The PDK used here is IHP SG13G2 with a modified .lib file: the timing, capacitance and power values were changed, while the .lef, .gds and wire RC files are unchanged. All results below are for the modified .lib, and differ from what the original PDK gives.

### src/rtl/rv_fifo_buffer_if.sv
// Ready/valid link bundle for rv_fifo_buffer: upstream producer side plus downstream consumer side.
// Handshake: a word moves on a rising edge where valid && ready; the producer holds data while valid && !ready.
interface rv_fifo_buffer_if #(
   parameter int DATA_W = 28
);
   logic [DATA_W-1:0] up_data;
   logic              up_valid;
   logic              up_ready;
   logic [DATA_W-1:0] down_data;
   logic              down_valid;
   logic              down_ready;

   // master is the environment around the buffer, slave is the buffer itself
   modport master (
      output up_data, up_valid, down_ready,
      input  up_ready, down_data, down_valid
   );

   modport slave (
      input  up_data, up_valid, down_ready,
      output up_ready, down_data, down_valid
   );
endinterface

### src/rtl/rv_fifo_buffer.sv
// Parametrised ready/valid FIFO buffer with optional empty-buffer fall-through,
// synchronous flush and occupancy count. up_ready is registered and never depends on down_ready.
module rv_fifo_buffer #(
   parameter int DATA_W      = 28,
   parameter int DEPTH       = 4,
   parameter int FALLTHROUGH = 0,
   parameter int CNT_W       = $clog2(DEPTH) + 1
) (
   input  logic             clk,
   input  logic             rst_n,
   input  logic             flush,
   rv_fifo_buffer_if.slave  bus,
   output logic [CNT_W-1:0] count
);
   localparam int AW = $clog2(DEPTH);

   logic [DATA_W-1:0] mem [DEPTH];
   logic [AW-1:0]     wp;
   logic [AW-1:0]     rp;
   logic [CNT_W-1:0]  cnt_q;
   logic [CNT_W-1:0]  cnt_next;
   logic              up_ready_q;
   logic              empty;
   logic              push;
   logic              pop;
   logic              bypass;

   assign empty        = (cnt_q == '0);
   assign bus.up_ready = up_ready_q & ~flush;
   assign push         = bus.up_valid & bus.up_ready;

   // Fall-through only presents the upstream word when it is actually being accepted,
   // so a bypassed word is always written in step with its pop and order is kept.
   assign bypass         = (FALLTHROUGH != 0) && empty && push;
   assign bus.down_valid = ~flush & (~empty | bypass);
   assign bus.down_data  = bypass ? bus.up_data : mem[rp];
   assign pop            = bus.down_valid & bus.down_ready;

   assign count = cnt_q;

   always_comb begin
      cnt_next = cnt_q;
      case ({push, pop})
         2'b10:   cnt_next = cnt_q + CNT_W'(1);
         2'b01:   cnt_next = cnt_q - CNT_W'(1);
         default: cnt_next = cnt_q;
      endcase
   end

   // A bypassed word is still written and both pointers advance, which is equivalent
   // to skipping storage and keeps the pointer logic uniform.
   always_ff @(posedge clk or negedge rst_n) begin
      if (!rst_n) begin
         for (int i = 0; i < DEPTH; i++) mem[i] <= '0;
         wp         <= '0;
         rp         <= '0;
         cnt_q      <= '0;
         up_ready_q <= 1'b0;
      end else if (flush) begin
         wp         <= '0;
         rp         <= '0;
         cnt_q      <= '0;
         up_ready_q <= 1'b1;
      end else begin
         if (push) begin
            mem[wp] <= bus.up_data;
            wp      <= wp + AW'(1);
         end
         if (pop) rp <= rp + AW'(1);
         cnt_q      <= cnt_next;
         up_ready_q <= (cnt_next < CNT_W'(DEPTH));
      end
   end
endmodule

### src/flat_wrapper.sv
// flat-port wrapper written by rule: the top's interface ports become plain ports
module rv_fifo_buffer_flat 
#(
   parameter int DATA_W      = 28,
   parameter int DEPTH       = 4,
   parameter int FALLTHROUGH = 0,
   parameter int CNT_W       = $clog2(DEPTH) + 1
)
  (clk, rst_n, flush, count, bus_up_data, bus_up_valid, bus_down_ready, bus_up_ready, bus_down_data, bus_down_valid);
  rv_fifo_buffer_if #(.DATA_W(DATA_W)) bus_i ();
  input  logic clk;
  input  logic rst_n;
  input  logic flush;
  output logic [CNT_W-1:0] count;
  input wire logic [$bits(bus_i.up_data)-1:0] bus_up_data;
  input wire logic [$bits(bus_i.up_valid)-1:0] bus_up_valid;
  input wire logic [$bits(bus_i.down_ready)-1:0] bus_down_ready;
  output wire logic [$bits(bus_i.up_ready)-1:0] bus_up_ready;
  output wire logic [$bits(bus_i.down_data)-1:0] bus_down_data;
  output wire logic [$bits(bus_i.down_valid)-1:0] bus_down_valid;
  assign bus_i.up_data = bus_up_data;
  assign bus_i.up_valid = bus_up_valid;
  assign bus_i.down_ready = bus_down_ready;
  assign bus_up_ready = bus_i.up_ready;
  assign bus_down_data = bus_i.down_data;
  assign bus_down_valid = bus_i.down_valid;
  rv_fifo_buffer #(.DATA_W(DATA_W), .DEPTH(DEPTH), .FALLTHROUGH(FALLTHROUGH), .CNT_W(CNT_W)) u_core (.clk(clk), .rst_n(rst_n), .flush(flush), .bus(bus_i), .count(count));
endmodule
### config.mk
export PLATFORM = ihp-sg13g2
export DESIGN_NAME = rv_fifo_buffer_flat
export DESIGN_NICKNAME = d
export VERILOG_FILES = /design/src/rtl/rv_fifo_buffer_if.sv /design/src/rtl/rv_fifo_buffer.sv /design/src/flat_wrapper.sv
export SDC_FILE = /design/constraint.sdc
export NUM_CORES = 1
export LEC_CHECK = 0
export CAP_MARGIN = 40
export CORE_AREA = 22 22 160 163
export DETAILED_ROUTE_END_ITERATION = 7
export DIE_AREA = 0 0 182 185
export DONT_BUFFER_PORTS = 1
export HOLD_SLACK_MARGIN = 0.15
export LIB_FILES = /design/modified/sg13g2_stdcell_typ_1p20V_25C.lib
export PLACE_DENSITY = 0.8
export RECOVER_POWER = 25
export SYNTH_ARGS = -nofsm -noshare
export SYNTH_HDL_FRONTEND = slang
export SYNTH_SLANG_ARGS = --single-unit
### constraint.sdc
create_clock -name clk -period 1.65 [get_ports clk]
set_input_delay 0.165 -clock clk [delete_from_list [all_inputs] [get_ports clk]]
set_output_delay 0.165 -clock clk [all_outputs]
set_load 0.005 [all_outputs]
### ihp-sg13g2_excerpts/config.mk
# Some lines of ihp-sg13g2/config.mk
# The design's config.mk overrides what is set with ?=.
export DONT_USE_CELLS += \
sg13g2_lgcp_1 \
sg13g2_sighold \
sg13g2_slgcp_1 \
sg13g2_dfrbp_2
export IO_PLACER_V ?= Metal2
export IO_PLACER_H ?= Metal3
export MIN_ROUTING_LAYER    ?= Metal2
export MAX_ROUTING_LAYER    ?= Metal5
### ihp-sg13g2_excerpts/tech.lef
# Some lines of ihp-sg13g2/lef/sg13g2_tech.lef
LAYER Metal1
  TYPE ROUTING ;
  DIRECTION HORIZONTAL ;
  PITCH 0.42 ;
  WIDTH 0.16 ;
END Metal1
LAYER Metal2
  TYPE ROUTING ;
  DIRECTION VERTICAL ;
  PITCH 0.48 ;
  WIDTH 0.20 ;
END Metal2
LAYER Metal3
  TYPE ROUTING ;
  DIRECTION HORIZONTAL ;
  PITCH 0.42 ;
  WIDTH 0.20 ;
END Metal3
LAYER Metal4
  TYPE ROUTING ;
  DIRECTION VERTICAL ;
  PITCH 0.48 ;
  WIDTH 0.20 ;
END Metal4
LAYER Metal5
  TYPE ROUTING ;
  DIRECTION HORIZONTAL ;
  PITCH 0.42 ;
  WIDTH 0.20 ;
END Metal5
# Some lines of ihp-sg13g2/lef/sg13g2_stdcell.lef
SITE CoreSite
  CLASS CORE ;
  SIZE 0.48 BY 3.78 ;
END CoreSite
### ihp-sg13g2_excerpts/setRC.tcl
# Some lines of ihp-sg13g2/setRC.tcl
# kohm/um and pF/um, for estimates until the routed wires are extracted.
set_layer_rc -layer Metal2 -resistance 2.53519E-03 -capacitance 1.69121E-04
set_layer_rc -layer Metal3 -resistance 1.54329E-03 -capacitance 1.82832E-04
set_layer_rc -layer Metal4 -resistance 6.31424E-04 -capacitance 1.66454E-04
set_layer_rc -layer Metal5 -resistance 6.84051E-04 -capacitance 8.57431E-05
set_wire_rc -signal -resistance 2.07259E-03 -capacitance 1.73072E-04
set_wire_rc -clock -resistance 2.48603E-03 -capacitance 1.44812E-04
### ihp-sg13g2_excerpts/modified/cells.lib
/* Modified .lib (not the original IHP SG13G2 values) */
/* An excerpt, not the whole library; the values are the modified ones that the flow read. It holds,
   for a selection of cell families, the type with the most instances after synthesis of run 1. Some
   cells of the worst setup path after layout of run 1 are included. Delay tables are given for some
   arcs of that path, cut to the rows and columns near its slews and loads. The other tables are
   samples, cut to their first index points. Everything else is left out. */
/* /design/modified/sg13g2_stdcell_typ_1p20V_25C.lib (modified) */
library (sg13g2_stdcell_typ_1p20V_25C) {
  delay_model : table_lookup;
  capacitive_load_unit (1,pf);
  leakage_power_unit : "1pW";
  time_unit : "1ns";
  voltage_unit : "1V";
  nom_voltage : 1.2;
  power_lut_template (POWER_7x7ds1) {
    variable_1 : input_transition_time;
    variable_2 : total_output_net_capacitance;
  }
  lu_table_template (TIMING_DELAY_7x7ds1) {
    variable_1 : input_net_transition;
    variable_2 : total_output_net_capacitance;
  }
  power_lut_template (passive_POWER_7x1ds1) {
    variable_1 : input_transition_time;
  }
  cell (sg13g2_a21o_1) {
    area : 12.7008;
    cell_leakage_power : 134.552;
    pin (X) {
      direction : "output";
      function : "((A1*A2)+B1)";
      timing () {
        related_pin : "A1";
        timing_sense : positive_unate;
        timing_type : combinational;
        cell_rise (TIMING_DELAY_7x7ds1) {
          index_1 ("0.0186, 0.0966, 0.174");
          index_2 ("0.001, 0.0234, 0.039");
          values ( \
            "0.104192, 0.195383, 0.25216", \
            "0.150469, 0.241822, 0.298572", \
            "0.183266, 0.276068, 0.332861" \
          );
        }
      }
    }
    pin (A1) {
      direction : "input";
      capacitance : 0.00222842;
    }
    pin (A2) {
      direction : "input";
      capacitance : 0.00230202;
    }
    pin (B1) {
      direction : "input";
      capacitance : 0.00215794;
    }
  }
  cell (sg13g2_and2_1) {
    area : 9.072;
    cell_leakage_power : 214.672;
    pin (X) {
      direction : "output";
      function : "(A*B)";
      timing () {
        related_pin : "A";
        timing_sense : positive_unate;
        timing_type : combinational;
        cell_rise (TIMING_DELAY_7x7ds1) {
          index_1 ("0.0186, 0.0966, 0.174");
          index_2 ("0.001, 0.0234");
          values ( \
            "0.0656345, 0.133731", \
            "0.0975023, 0.166563", \
            "0.118415, 0.188293" \
          );
        }
      }
    }
    pin (A) {
      direction : "input";
      capacitance : 0.0020849;
    }
    pin (B) {
      direction : "input";
      capacitance : 0.00207962;
    }
  }
  cell (sg13g2_buf_1) {
    area : 7.2576;
    pin (X) {
      direction : "output";
      function : "A";
      timing () {
        related_pin : "A";
        timing_sense : positive_unate;
        timing_type : combinational;
        cell_rise (TIMING_DELAY_7x7ds1) {
          index_1 ("0.0186, 0.0966, 0.174");
          index_2 ("0.001, 0.0234");
          values ( \
            "0.0506949, 0.117621", \
            "0.0846338, 0.152213", \
            "0.105864, 0.174195" \
          );
        }
      }
    }
    pin (A) {
      direction : "input";
      capacitance : 0.00183335;
    }
  }
  cell (sg13g2_buf_16) {
    area : 45.36;
    cell_leakage_power : 2230.48;
    pin (X) {
      direction : "output";
      function : "A";
      internal_power () {
        related_pin : "A";
        rise_power (POWER_7x7ds1) {
          index_1 ("0.0186, 0.0966, 0.174");
          index_2 ("0.001, 0.3744");
          values ( \
            "0.0593305, 0.066025", \
            "0.0583975, 0.0630441", \
            "0.0593479, 0.0620258" \
          );
        }
      }
    }
    pin (A) {
      direction : "input";
      capacitance : 0.0138104;
    }
  }
  cell (sg13g2_dfrbpq_1) {
    area : 48.9888;
    cell_leakage_power : 520.726;
    pin (Q) {
      direction : "output";
      function : "IQ";
      timing () {
        related_pin : "CLK";
        timing_sense : non_unate;
        timing_type : rising_edge;
        cell_rise (TIMING_DELAY_7x7ds1) {
          index_1 ("0.0186, 0.0966");
          index_2 ("0.001, 0.0234");
          values ( \
            "0.2204, 0.312394", \
            "0.273375, 0.36618" \
          );
        }
      }
    }
    pin (CLK) {
      direction : "input";
      capacitance : 0.00210496;
      internal_power () {
        rise_power (passive_POWER_7x1ds1) {
          index_1 ("0.0186, 0.0966");
          values ( \
            "0.0086165, 0.00831519" \
          );
        }
      }
    }
    pin (D) {
      direction : "input";
      capacitance : 0.00107891;
    }
    pin (RESET_B) {
      direction : "input";
      capacitance : 0.00386586;
    }
    ff (IQ,IQN) {
      clear : "RESET_B'";
      clocked_on : "CLK";
      next_state : "D";
    }
  }
  cell (sg13g2_dlygate4sd3_1) {
    area : 16.3296;
    pin (X) {
      direction : "output";
      function : "A";
      timing () {
        related_pin : "A";
        timing_sense : positive_unate;
        timing_type : combinational;
        cell_fall (TIMING_DELAY_7x7ds1) {
          index_1 ("0.0186, 0.0966, 0.174");
          index_2 ("0.001, 0.0234");
          values ( \
            "0.366109, 0.445793", \
            "0.410117, 0.489776", \
            "0.446982, 0.526707" \
          );
        }
      }
    }
    pin (A) {
      direction : "input";
      capacitance : 0.00121642;
    }
  }
  cell (sg13g2_inv_1) {
    area : 5.4432;
    cell_leakage_power : 70.5636;
    pin (Y) {
      direction : "output";
      function : "!(A)";
      timing () {
        related_pin : "A";
        timing_sense : negative_unate;
        timing_type : combinational;
        cell_rise (TIMING_DELAY_7x7ds1) {
          index_1 ("0.0186, 0.0966, 0.174");
          index_2 ("0.001, 0.0234");
          values ( \
            "0.0359882, 0.14857", \
            "0.0697084, 0.222913", \
            "0.0865538, 0.281803" \
          );
        }
      }
    }
    pin (A) {
      direction : "input";
      capacitance : 0.00272408;
    }
  }
  cell (sg13g2_mux2_1) {
    area : 18.144;
    cell_leakage_power : 438.483;
    pin (X) {
      direction : "output";
      function : "(!S*A0)+(S*A1)";
      timing () {
        related_pin : "A0";
        timing_sense : positive_unate;
        timing_type : combinational;
        cell_rise (TIMING_DELAY_7x7ds1) {
          index_1 ("0.0186, 0.0966, 0.174");
          index_2 ("0.001, 0.0234, 0.039");
          values ( \
            "0.118199, 0.223855, 0.290267", \
            "0.171331, 0.277485, 0.344041", \
            "0.207488, 0.314977, 0.381748" \
          );
        }
      }
      internal_power () {
        related_pin : "S";
        rise_power (POWER_7x7ds1) {
          index_1 ("0.0186, 0.0966, 0.174");
          index_2 ("0.001, 0.0234");
          values ( \
            "0.00653527, 0.00680931", \
            "0.00646951, 0.00672965", \
            "0.00644705, 0.00665621" \
          );
        }
      }
    }
    pin (A0) {
      direction : "input";
      capacitance : 0.00297519;
    }
    pin (A1) {
      direction : "input";
      capacitance : 0.00308653;
    }
    pin (S) {
      direction : "input";
      capacitance : 0.00540383;
    }
  }
  cell (sg13g2_nand2_1) {
    area : 7.2576;
    cell_leakage_power : 74.746;
    pin (Y) {
      direction : "output";
      function : "!(A*B)";
    }
    pin (A) {
      direction : "input";
      capacitance : 0.00236646;
    }
    pin (B) {
      direction : "input";
      capacitance : 0.00244206;
    }
  }
  cell (sg13g2_nand3b_1) {
    area : 12.7008;
    pin (Y) {
      direction : "output";
      function : "!(!A_N*B*C)";
      timing () {
        related_pin : "B";
        timing_sense : negative_unate;
        timing_type : combinational;
        cell_fall (TIMING_DELAY_7x7ds1) {
          index_1 ("0.0186, 0.0966");
          index_2 ("0.001, 0.0234, 0.039");
          values ( \
            "0.0894081, 0.305948, 0.454335", \
            "0.128834, 0.359243, 0.508366" \
          );
        }
      }
    }
    pin (A_N) {
      direction : "input";
      capacitance : 0.0018225;
    }
    pin (B) {
      direction : "input";
      capacitance : 0.00243793;
    }
    pin (C) {
      direction : "input";
      capacitance : 0.00245167;
    }
  }
  cell (sg13g2_nor2_1) {
    area : 7.2576;
    cell_leakage_power : 128.531;
    pin (Y) {
      direction : "output";
      function : "!(A+B)";
    }
    pin (A) {
      direction : "input";
      capacitance : 0.00270621;
    }
    pin (B) {
      direction : "input";
      capacitance : 0.00259796;
    }
  }
  cell (sg13g2_nor3_2) {
    area : 16.3296;
    pin (Y) {
      direction : "output";
      function : "!(A+B+C)";
      timing () {
        related_pin : "C";
        timing_sense : negative_unate;
        timing_type : combinational;
        cell_rise (TIMING_DELAY_7x7ds1) {
          index_1 ("0.174, 0.3294, 0.6408");
          index_2 ("0.001, 0.0468");
          values ( \
            "0.134904, 0.504651", \
            "0.166455, 0.600221", \
            "0.21205, 0.756552" \
          );
        }
      }
    }
    pin (A) {
      direction : "input";
      capacitance : 0.00512612;
    }
    pin (B) {
      direction : "input";
      capacitance : 0.0051191;
    }
    pin (C) {
      direction : "input";
      capacitance : 0.00495895;
    }
  }
  cell (sg13g2_o21ai_1) {
    area : 9.072;
    cell_leakage_power : 196.292;
    pin (Y) {
      direction : "output";
      function : "!((A1+A2)*B1)";
      timing () {
        related_pin : "A1";
        timing_sense : negative_unate;
        timing_type : combinational;
        cell_rise (TIMING_DELAY_7x7ds1) {
          index_1 ("0.0186, 0.0966");
          index_2 ("0.001, 0.0234, 0.039");
          values ( \
            "0.0655047, 0.219154, 0.324364", \
            "0.0934413, 0.250911, 0.356399" \
          );
        }
      }
    }
    pin (A1) {
      direction : "input";
      capacitance : 0.00323669;
    }
    pin (A2) {
      direction : "input";
      capacitance : 0.00320698;
    }
    pin (B1) {
      direction : "input";
      capacitance : 0.00308124;
    }
  }
  cell (sg13g2_or4_1) {
    area : 14.5152;
    cell_leakage_power : 143.966;
    pin (X) {
      direction : "output";
      function : "(A+B+C+D)";
      timing () {
        related_pin : "A";
        timing_sense : positive_unate;
        timing_type : combinational;
        cell_rise (TIMING_DELAY_7x7ds1) {
          index_1 ("0.0186, 0.0966");
          index_2 ("0.001, 0.0234");
          values ( \
            "0.060795, 0.123472", \
            "0.099567, 0.162106" \
          );
        }
      }
    }
    pin (A) {
      direction : "input";
      capacitance : 0.00194089;
    }
    pin (B) {
      direction : "input";
      capacitance : 0.00187286;
    }
    pin (C) {
      direction : "input";
      capacitance : 0.00184829;
    }
    pin (D) {
      direction : "input";
      capacitance : 0.00178672;
    }
  }
  cell (sg13g2_xor2_1) {
    area : 14.5152;
    cell_leakage_power : 306.796;
    pin (X) {
      direction : "output";
      function : "(A^B)";
      timing () {
        related_pin : "A";
        timing_sense : non_unate;
        timing_type : combinational;
        cell_rise (TIMING_DELAY_7x7ds1) {
          index_1 ("0.0186, 0.0966");
          index_2 ("0.001, 0.0234, 0.039");
          values ( \
            "0.0581389, 0.18876, 0.278223", \
            "0.0864662, 0.221529, 0.311283" \
          );
        }
      }
    }
    pin (A) {
      direction : "input";
      capacitance : 0.00511329;
    }
    pin (B) {
      direction : "input";
      capacitance : 0.00457069;
    }
  }
}
(results with the modified .lib)
# Word-level counts from Yosys, hierarchy flattened
# Cells that the tools add are included.
# totals
regBits,120
out_inout_bits,33
# classes
n_addsub,4
magnitude_cmp,4
eq_ne,2
muxes,13
bitwise_logic,8
reduce_logical,5
# ops
operator,count
$bwmux W112,1
$mux W28,3
$bmux W28 S2,1
$demux W28 S2,1
$mux W2,4
$ge A3 B3 Y1 const B,2
$not A2 Y3,2
$pmux W3 S2,1
$add A2 B1 Y2 const B,2
$and A1 B1 Y1,4
$reduce_bool A2 Y1,2
$add A3 B1 Y3 const B,1
$logic_not A3 Y1,1
$lt A3 B1 Y1 const B,1
$lt A3 B3 Y1 const B,1
$mux W3,1
$sub A3 B1 Y3 const B,1
$eq A2 B1 Y1 const B,1
$eq A2 B2 Y1 const B,1
$not A1 Y1,2
$reduce_and A2 Y1,1
$logic_and A1 B1 Y1,1
$mux W1,1

# Longest topological paths before layout
# Gate-level depths: netlist of run 1.
# logic_depth
ltp_word,8
ltp_mapped,8
mapped_depth_nobuf,6

# Worst setup path before layout of run 1
# Ideal clock, no wire load.
# synth_timing
kind,flip-flop to flip-flop
startpoint,reg u_core.up_ready_q
endpoint,reg u_core.mem[10] (netlist bit)
arrival_ns,1.121
required_ns,1.471
setup_slack_ns,0.350
stages_incl_launch_ff,8
path_cell_list,dfrbpq_1 nand2_2 inv_4 nand2_2 nor2_2 buf_8 buf_16 mux2_1
# synth_between
elab_chain_cells,3
# synth_rtl
element,line_no,source
start: declaration,rv_fifo_buffer.sv:22,logic up_ready_q;
start signal: assignment,rv_fifo_buffer.sv:71,up_ready_q <= (cnt_next < CNT_W'(DEPTH));
$and A1 B1 Y1,rv_fifo_buffer.sv:29,assign bus.up_ready = up_ready_q & ~flush;
net bus_up_ready,flat_wrapper.sv:18,output wire logic [$bits(bus_i.up_ready)-1:0] bus_up_ready;
$and A1 B1 Y1,rv_fifo_buffer.sv:30,assign push = bus.up_valid & bus.up_ready;
$reduce_and A2 Y1 (no line),--,
end signal: indexed assignment,rv_fifo_buffer.sv:66,mem[wp] <= bus.up_data;
end: declaration,rv_fifo_buffer.sv:17,logic [DATA_W-1:0] mem [DEPTH];
# The timed path passes the listed nets, and every way through them passes these cells.
# A chain may end at the register's enable or synchronous reset.

# Worst setup path after layout of run 1
# layout_timing
startpoint,reg u_core.up_ready_q
endpoint,"reg u_core.cnt_q[2], in the netlist u_core.count[2]"
# layout_between
elab_chain_cells,5
# layout_rtl
element,line_no,source
$and A1 B1 Y1 (*),rv_fifo_buffer.sv:29,
$and A1 B1 Y1 (*),rv_fifo_buffer.sv:30,
$eq A2 B1 Y1 / $eq A2 B2 Y1 (equally long branches),rv_fifo_buffer.sv:43,"case ({push, pop})"
$pmux W3 S2 (*),rv_fifo_buffer.sv:43,
$mux W3 (*),rv_fifo_buffer.sv:59,end else if (flush) begin
end signal: assignment,rv_fifo_buffer.sv:70,cnt_q <= cnt_next;
end: declaration,rv_fifo_buffer.sv:20,logic [CNT_W-1:0] cnt_q;
# Mark *: on every way between the ends. The rest lies on a longest branch, timed or not.

# Use of the excerpt's cells after synthesis of run 1
# synth_cells_by_type
cell_type,count,total_area_um2
dfrbpq_1,120,5878.7
mux2_1,96,1741.8
buf_16,8,362.9
nor2_1,7,50.8
xor2_1,4,58.1
buf_1,4,29.0
nand2_1,4,29.0
o21ai_1,3,27.2
inv_1,3,16.3
nand3b_1,2,25.4
or4_1,1,14.5
a21o_1,1,12.7
and2_1,1,9.1
types not in the excerpt (17),79,1805.3
total,333,10060.8

# Cell delays on the worst setup path of the routed design of run 1
# Extracted parasitics: loads include the wires, and delays are computed at the effective capacitance, not at the whole load.
# layout_path_start
kind,flip-flop to flip-flop
launch_clock_arrival_ns,0.3353
# layout_arcs
cell_type,arc,edge_in_out,wire_delay_in_ns,in_slew_ns,fanout,output_load_pF,cell_delay_ns,out_arrival_ns
dfrbpq_1,CLK to Q,rise to rise,0.0000,0.0232,2,0.0076,0.2506,0.5858
buf_1,A to X,rise to rise,0.0000,0.0577,3,0.0136,0.1056,0.6915
nand3b_1,B to Y,rise to fall,0.0001,0.0654,4,0.0200,0.3036,0.9953
nor3_2,C to Y,fall to rise,0.0002,0.2969,2,0.0088,0.2318,1.2273
nor4_1,C to Y,rise to fall,0.0001,0.2036,1,0.0031,0.1438,1.3712
dlygate4sd3_1,A to X,fall to fall,0.0000,0.0930,1,0.0037,0.4177,1.7889
# layout_path_end
arrival_ns,1.7890
required_ns,1.8202
setup_slack_ns,0.0312

(results with the modified .lib)
==> metrics, run 1 <==
die area 33700 µm²; Post-DP Area 9790 µm²; endpoints failing setup 0; CP max stage delay 0.42 ns; status complete, but fails checks; DRC errors left 0; share of layout cells above drive strength 1 between 20% and 30%; min-delay worst type input port to register; Worst-Margin Slew 1.07 ns; grt total ovfl 0; DRT Wirelength 17.2 mm; Sink Count 120; Max Cap Viol 0; sequential fraction of the synthesis area about three fifths; crit-path cells buf_1, nand3b_1, nor3_2, nor4_1, dlygate4sd3_1; share of Yosys cell area claimed by the top area cell type 58.4%; Syn Nets 366; FF+latch count, synth 120; largest net degree at the start of global routing between 100 and 150; area delta synth->final 20.4%; DRT iter0 DRCs 148; largest buffer count on any clock path 3; failing checks fanout limit; Pwr Density roughly 710 nW/µm²; Clock transition at path regs 0.02 ns; crit path DAT roughly 1.8 ns; vias in the first global route 3516; wl on Metal2 9.33 mm; final layout net count 471; pins over their fanout limit 3; antenna-violating nets left 0; Synthesis Warnings 1; syn_area_per_cell between 30 and 40 µm²; compound-gate portion of the synthesized area less than 1%; Final HPWL DP 11.2 mm; via-per-instance ratio 7.00; clock skew 0.00466 ns; first-pass GRT wire length ~26 mm; Synth area leaders dfrbpq_1 58%, mux2_1 17%, mux4_1 11%; largest family of logic cells by synthesized area multiplexers; Cells after Synth 333; H-tree depth 5; fin area around 12000 µm²; mapped cell area around 10000 µm²; Num CTS Buffers between 40 and 50; XOR/XNOR Fraction of Synth Area 0.866%; cell accounting for the most synthesized area dfrbpq_1; Setup crit start kind register; CP max FO 4; final hold vios 0; Tmin final about 1.6 ns; Place WS -0.0102 ns; ANT cells 0; Die Wd 182 µm; Worst slew margin a little under three fifths; initial antenna violation count 0; Core Box Area 19300 µm²; CP required 1.82 ns; fin crit share 98.1%; simple-gate portion of the synthesized area around 2.8%; Peak supply drop 7.07 mV; Worst-Skew Late Latency 0.34 ns; Avg WL per Cell 38.8 µm; IO Port Bufs 0; Overall Global Routing Usage 6.99%; WL Metal3 7.81 mm; Crit Path Class register to register; synth unique cells 30; Starting Density 52.2%; CTS tree built; Core Rows 37; fin worst setup slack 0.0312 ns; GPL Wtd Cong 0.518; CP max-delay cell dlygate4sd3_1; drt pass-1 iters 4; Leak Pwr 620 nW; Critical Path End Type register; RSZ-0062 raised after global routing true; multiplexer share of the synthesized area a little over 30%; Metal4 wire length 91 µm; root buffer cell buf_8; fmax a little over 0.6 GHz; DR vias 3107; Die H about 190 µm; # Taps 0; Max Slew Vio Count 0; io pins 66
[cells in the final DEF, fill, tap and decap left out]
cell / synthesis / layout
nor3_2: 0 / 3
nor4_1: 1 / 1
inv_4: 2 / 2
dfrbpq_1: 120 / 119
buf_2: 6 / 26
nor2b_1: 1 / 1
a22oi_1: 1 / 1
a21o_1: 1 / 1
mux2_2: 16 / 16
buf_1: 4 / 17
buf_16: 8 / 17
nor2_1: 7 / 7
buf_8: 4 / 34
inv_1: 3 / 3
buf_4: 3 / 5
nand3_1: 2 / 2
nor3_1: 5 / 2
nand2_2: 2 / 3
nor2_2: 2 / 2
nand2_1: 4 / 3
nand4_1: 1 / 1
dfrbpq_2: 0 / 1
mux4_1: 28 / 28
xnor2_1: 2 / 2
or4_1: 1 / 1
nand2b_1: 2 / 2
mux2_1: 96 / 96
nand3b_1: 2 / 2
xor2_1: 4 / 4
a21oi_1: 1 / 1
o21ai_1: 3 / 3
dlygate4sd3_1: 0 / 37
and2_1: 1 / 1
[per-layer routing]
layer / track usage (%) / vias to the layer above / share of wire [%]
Metal5: 0 / - / 0
Metal4: 0 / 0 / 0.53
Metal2: 17.5 / 1519 / 54
Metal1: - / 1572 / -
Metal3: 11.2 / 16 / 45
[cells in the mapped netlist (all sizes together)]
| cell type | count |
|---|---|
| a21o | 1 |
| a21oi | 1 |
| a22oi | 1 |
| and2 | 1 |
| buf | 25 |
| dfrbpq | 120 |
| inv | 5 |
| mux2 | 112 |
| mux4 | 28 |
| nand2 | 6 |
| nand2b | 2 |
| nand3 | 2 |
| nand3b | 2 |
| nand4 | 1 |
| nor2 | 9 |
| nor2b | 1 |
| nor3 | 5 |
| nor4 | 1 |
| o21ai | 3 |
| or4 | 1 |
| xnor2 | 2 |
| xor2 | 4 |
[area by class of cell]
class	instances	area, µm²
Clock buffer	57	1580
Fill cell	814	7150
Multi-Input combinational cell	183	3590
Sequential cell	120	5880
Inverter	5	38.1
Timing Repair Buffer	79	1030
[registers in the layout, indices dropped and copies added (netlist names)]
name               count
u_core.up_ready_q      1
u_core.rp              2
u_core.count           3
u_core.mem           112
u_core.wp              2
[path summary, 6_finish.rpt]
kind	slack, ns	end	from	cells after the start
max	0.03	u_core.count[2]	u_core.up_ready_q	5
min	0.20	u_core.count[1]	bus_up_valid	3
max reg2reg	0.03	u_core.count[2]	u_core.up_ready_q	5
min reg2reg	0.47	u_core.mem[69]	u_core.mem[69]	1
max in group asynchronous	0.08	u_core.rp[1]	rst_n	3
min in group asynchronous	1.46	u_core.mem[105]	rst_n	2
[logic make-up (layout without fill, tap and decap cells)]
| kind of cell | count (synthesis) | count (layout) |
|---|---|---|
| compound gates | 6 | 6 |
| xor+xnor | 6 | 6 |
| buf+inv | 30 | 141 |
| flops | 120 | 120 |
| mux | 140 | 140 |
| simple gates | 31 | 31 |
[per-stage QoR]
stage               hold WS (ns)  power [mW]  TNS (ns)  cells  util (%)
floorplan                  0.302        4.88         0    333         -
global route               0.215        8.92    -0.803    444      62.9
finish                     0.199        8.56         0    444      62.9
detailed placement         0.265        5.14   -0.0342    346      50.8
CTS                      0.00812        8.57         0    439      62.1
global placement           0.264        5.09         0    346      50.8
[where the power goes]
part | switching, mW | internal, mW | total, mW
clock | 0.938 | 2.39 | 3.33
sequential | 0.304 | 3.89 | 4.20
combinational | 0.421 | 0.619 | 1.04
total | 1.66 | 6.90 | 8.56
[worst max-delay path: cells and delay by family, from the launching register on]
family	cells	cell delay (ns)
buffers and inverters	2	0.53
and+or+nand+nor	3	0.67
DFF	1	0.25
[timing repair]
item / CTS / global route
pin swaps: 0 / 3
resized for setup: 3 / 11
hold buffers: 36 / 3
endpoints found under the hold margin: 240 / 76
setup buffers: 0 / 2
setup endpoints to repair: 16 / 66
Power figures use the tool's default switching activity.
==> run 2: changes to the inputs <==
clock period = 1.95 ns   (was 1.65 ns; I/O delays follow)
(results with the modified .lib)
==> run 2 against run 1 <==
- the flow still finishes with violations (fanout limit)
- flip-flop and latch count is the same
- critical path depth grew 4
- clock skew grew 0.0066 ns
- clock power shrank 15%
- die area is the same
- total power shrank 16%
- sequential power shrank 15%
- critical endpoint is now u_core.mem[28]
==> metrics, run 2 (synthesis gave the netlist of run 1 again) <==
status complete, but fails checks; failing checks fanout limit; final core utilization 61.7% (-1.1 points); io pins 66 (unchanged); RSZ-0062 raised after global routing true; sequential power share 49.1% (about the same); Leak Pwr 625 nW (+0.78%); share of layout cells above drive strength 1 22.3% (-2.2 points); vias in the first global route 3453 (-1.8%); Overall Global Routing Usage 6.80% (-0.20 points); via-per-instance ratio 7.05 (+0.80%); H-tree depth 5 (unchanged); first-pass GRT wire length 25.3 mm (-3.5%); Fillers 832 (+2.2%); root buffer cell buf_8; footprint of the multi-input gates 3560 µm² (-0.71%); CTS tree built; P_sw 1.40 mW (-16%); crit-path cells dlygate4sd3_1, inv_4, nand2_2, inv_4, nand2_2, nor2_2, buf_1, buf_2, mux2_2; Max Slew Vio Count 0 (unchanged); CP required 2.11 ns (+0.29 ns); Final HPWL DP 10.5 mm (-6.5%); DRT iter0 DRCs 102 (-31%); min-delay worst type input port to register; largest net degree at the start of global routing 121 (unchanged); CP max stage delay 0.48 ns (+0.06 ns); antenna-violating nets left 0 (unchanged); DR vias 3033 (-2.4%); GPL Wtd Cong 0.511 (-1.2%); Tmin final 1.82 ns; Die H 185 µm (unchanged); Setup crit start kind input port; DRC errors left 0 (unchanged); CP max-delay cell dlygate4sd3_1; CP max FO 8 (+4); ANT cells 0 (unchanged); final hold vios 0 (unchanged); Pwr Density 607 nW/µm² (-14%); initial antenna violation count 0 (unchanged); # Taps 0 (unchanged); Gate power share 11.7% (-0.5 points); Top reg by flops u_core.mem; commonest non-fill, non-tap cell in the layout dfrbpq_1; Avg WL per Cell 38.7 µm (-0.42%); Peak supply drop 4.59 mV (-35%); Starting Density 52.2% (unchanged); crit path DAT 1.98 ns (+0.19 ns); Crit Path Class input port to register; Worst-Margin Slew 0.933 ns (-0.141 ns); fmax roughly 0.55 GHz; grt total ovfl 0 (unchanged); Post-CTS Setup Inserts 0 (unchanged); die area 33700 µm² (unchanged); max FFs per register 112 (unchanged); Die Wd 182 µm (unchanged); fin crit share a little over 90%; Storage cell area 5880 µm² (about the same); Num CTS Buffers 49 (unchanged); endpoints failing setup 0 (unchanged); pins over their fanout limit 3 (unchanged); drt pass-1 iters 4 (unchanged); internal power 5.82 mW (-16%); Core Box Area 19300 µm² (unchanged); Resized Gates After CTS 0 (-3); Worst slew margin 62.8% (+5.6 points); IO Port Bufs 0 (unchanged); clock skew 0.0113 ns (+0.00665 ns); clock power share 39.2% (+0.4 points); area delta synth->final 18.2%; largest buffer count on any clock path 3 (unchanged); Max Cap Viol 0 (unchanged); Critical Path End Type register; Sink Count 120 (unchanged); Min Hold Slack 0.172 ns (-0.0270 ns); sw frac 19.3% (-0.083 points); Worst-Skew Late Latency 0.35 ns (about the same); DRT Wirelength 16.6 mm (-3.6%); final layout net count 457 (-3.0%); flop-to-flop setup slack 0.26 ns (+0.23 ns); Clock transition at path regs 0.02 ns (about the same); Core Rows 37 (unchanged); commonest non-fill, non-tap cells in the layout 120 x dfrbpq_1, 96 x mux2_1, 33 x buf_8, 33 x dlygate4sd3_1, 28 x mux4_1
-- run 2: final cells by class --
cell class / count / share of cell area [%]
clock buffers: 57 / 13.3
inverters: 5 / 0.320
multi-input cells: 183 / 29.9
flip-flops and latches: 120 / 49.4
repair buffers: 65 / 7.05
-- run 2: final timing paths --
path,from,to,depth (start not counted)
setup / recovery,flush,u_core.mem[28],9
hold / removal,flush,u_core.count[1],3
setup reg to reg,u_core.up_ready_q,u_core.mem[28],7
hold reg to reg,u_core.mem[69],u_core.mem[69],1
max in group asynchronous,rst_n,u_core.mem[48],2
min in group asynchronous,rst_n,u_core.mem[91],2
-- run 2: layer usage --
metal | global-route usage (%) | routed length, µm | vias up
Metal1 | - | - | 1540
Metal4 | 0 | 102 | 0
Metal5 | 0 | 0 | -
Metal3 | 11.1 | 7600 | 24
Metal2 | 16.7 | 8920 | 1469
-- run 2: per-stage QoR --
stage          power, mW  cells  worst slack [ns]  area [µm²]  TNS [ns]
2_1_floorplan       4.13    333             0.650       10100         0
3_3_place_gp        4.30    338             0.278        9720         0
3_5_place_dp        4.33    338             0.247        9720         0
4_1_cts             7.24    427             0.117       11800         0
5_1_grt             7.52    430           -0.0186       11900   -0.0253
6_report            7.22    430             0.134       11900         0
-- run 2: what timing repair did --
action                                  4_1_cts  5_1_grt
endpoints found under the setup margin        0        3
endpoints found under the hold margin       240       44
hold buffers                                 32        3
-- run 2: power by group through the flow --
stage | clock network (mW) | registers, mW | logic (mW)
6_report | 2.83 | 3.55 | 0.842
4_1_cts | 2.85 | 3.55 | 0.835
3_5_place_dp | 0 | 3.55 | 0.776
5_1_grt | 2.99 | 3.60 | 0.928
2_1_floorplan | 0 | 3.45 | 0.674
3_3_place_gp | 0 | 3.54 | 0.755
-- run 2: worst max-delay path, delay by kind of cell --
kind / cells / cell delay (ns)
simple gates: 3 / 0.37
mux: 1 / 0.30
buf+inv: 5 / 1.11
==> run 3: changes to the inputs <==
CELL_PAD_IN_SITES_DETAIL_PLACEMENT = 0   (was default)
CELL_PAD_IN_SITES_GLOBAL_PLACEMENT = 1   (was default)
PLACE_DENSITY = 0.89   (was 0.8)
(results with the modified .lib)
==> run 3 against run 2 <==
- the run still ends with fanout limit unresolved
- critical endpoint is now u_core.mem[15]
- utilization is essentially flat
- sequential share of layout area about the same
- critical path type unchanged
- largest cell class unchanged
- global-route usage increased by 0.13 points
- count of clock-buffer cells in the layout unchanged
- die area stayed put
- clock skew rose by 0.0015 ns
==> metrics, run 3 (synthesis gave the netlist of run 1 again) <==
Max Slew Vio Count 0 (unchanged); H-tree depth 5 (unchanged); DRC errors left 0 (unchanged); via-per-instance ratio 6.98 (-0.99%); IO Port Bufs 0 (unchanged); Post-CTS Setup Inserts 0 (unchanged); Crit Path Class input port to register; Max Cap Viol 0 (unchanged); Avg WL per Cell 39.0 µm (+0.90%); GPL Wtd Cong 0.531 (+3.8%); largest net degree at the start of global routing 121 (unchanged); clock skew 0.0128 ns (+0.00150 ns); Leak Pwr 624 nW (-0.13%); DRT iter0 DRCs 173 (+70%); min-delay worst type input port to async pin; Top reg by flops u_core.mem; Pwr Density 606 nW/µm² (-0.19%); Overall Global Routing Usage 6.93% (+0.13 points); final layout net count 459 (+0.44%); Worst-Margin Slew 0.423 ns (-0.510 ns); area delta synth->final 18.1% (about the same); max FFs per register 112 (unchanged); Placed Instances 341 (+0.89%); Non-Filler Instances 432 (+0.47%); Die H 185 µm (unchanged); die area 33700 µm² (unchanged); DRT Wirelength 16.8 mm (+1.4%); RSZ-0062 raised after global routing true; antenna-violating nets left 0 (unchanged); Fillers 831 (-0.12%); initial antenna violation count 0 (unchanged); io pins 66 (unchanged); DR vias 3017 (-0.53%); endpoints failing setup 0 (unchanged); ANT cells 0 (unchanged); Starting Density 52.2% (unchanged); commonest non-fill, non-tap cell in the layout dfrbpq_1; CTS tree built; status complete, but fails checks; CP required 2.11 ns (about the same); Core Rows 37 (unchanged); Core Box Area 19300 µm² (unchanged); vias in the first global route 3479 (+0.75%); CP max FO 8 (unchanged); root buffer cell buf_8; Die Wd 182 µm (unchanged); final hold vios 0 (unchanged); Num CTS Buffers 49 (unchanged); pins over their fanout limit 1 (-2); Tmin final 1.86 ns (+0.0417 ns); Setup crit start kind input port; failing checks fanout limit; share of layout cells above drive strength 1 21.3% (-1.0 points); first-pass GRT wire length 25.7 mm (+1.4%); drt pass-1 iters 4 (unchanged); fin crit share 95.3% (+2.1 points); Worst-Skew Late Latency 0.35 ns (about the same); Final HPWL DP 10.9 mm (+4.3%); Critical Path End Type register; # Taps 0 (unchanged); fmax 0.538 GHz (-2.2%); Clock transition at path regs 0.02 ns (about the same); Sink Count 120 (unchanged); largest buffer count on any clock path 3 (unchanged); crit path DAT 2.02 ns (+0.04 ns); Min Hold Slack 0.0235 ns (-0.149 ns); grt total ovfl 0 (unchanged); commonest non-fill, non-tap cells in the layout 120 x dfrbpq_1, 96 x mux2_1, 34 x dlygate4sd3_1; Peak supply drop 4.71 mV (+2.6%); Worst slew margin 83.1% (+20 points)
[run 3: changes by cell type in the layout (fill, tap and decap cells not counted), sizes merged]
cell / change
buf: +1
dlygate4sd3: +1
[run 3: cell type report]
class	count	area, µm²	share of cell area, %
repair buffers	67	815	6.86
flip-flops and latches	120	5880	49.5
clock buffers	57	1580	13.3
multi-input cells	183	3570	30.1
inverters	5	38.1	0.321
[run 3: power by group]
group          switching [mW]  total [mW]  internal, mW
Sequential              0.257        3.55          3.29
Clock                   0.806        2.83          2.02
Combinational           0.319       0.826         0.507
[run 3: critical path: stages]
cell and delay, ns:
dlygate4sd3_1 0.49, inv_4 0.09, nand2_2 0.17, inv_4 0.12, nand2_2 0.13, nor2_2 0.25
buf_1 0.26, mux2_1 0.32
[run 3: through the flow]
step | total power, mW | setup TNS [ns] | cell area, µm² | utilization (%) | worst slack (ns)
floorplan | 4.13 | 0 | 10100 | - | 0.650
global placement | 4.30 | 0 | 9730 | 50.5 | 0.267
detailed placement | 4.34 | 0 | 9730 | 50.5 | 0.223
CTS | 7.24 | 0 | 11800 | 61.4 | 0.0698
global route | 7.49 | -0.133 | 11900 | 61.7 | -0.0304
finish | 7.20 | 0 | 11900 | 61.7 | 0.0920
[run 3: timing repair]
action | in CTS | in global routing
gates resized for setup | 0 | 3
endpoints found under the hold margin | 234 | 1
hold buffers | 32 | 2
setup endpoints to repair | 0 | 21
[run 3: path summary, 6_finish.rpt]
check                               start        endpoint  slack, ns  cells after the start
max                                 flush  u_core.mem[15]       0.09                      8
min                                 rst_n  u_core.mem[37]       0.02                      0
max reg2reg                  u_core.rp[0]    u_core.rp[1]       0.12                      5
min reg2reg                u_core.mem[74]  u_core.mem[74]       0.47                      1
max in group asynchronous           rst_n  u_core.mem[92]       1.46                      1
min in group clk             bus_up_valid    u_core.wp[0]       0.16                      3
[run 3: metal layers]
layer / up-vias / routed length (µm) / share of wire, % / global-route usage, %
Metal1: 1546 / - / - / -
Metal2: 1458 / 9140 / 54 / 17.4
Metal3: 13 / 7620 / 45 / 11.1
Metal5: - / 0 / 0 / 0
Metal4: 0 / 91 / 0.54 / 0
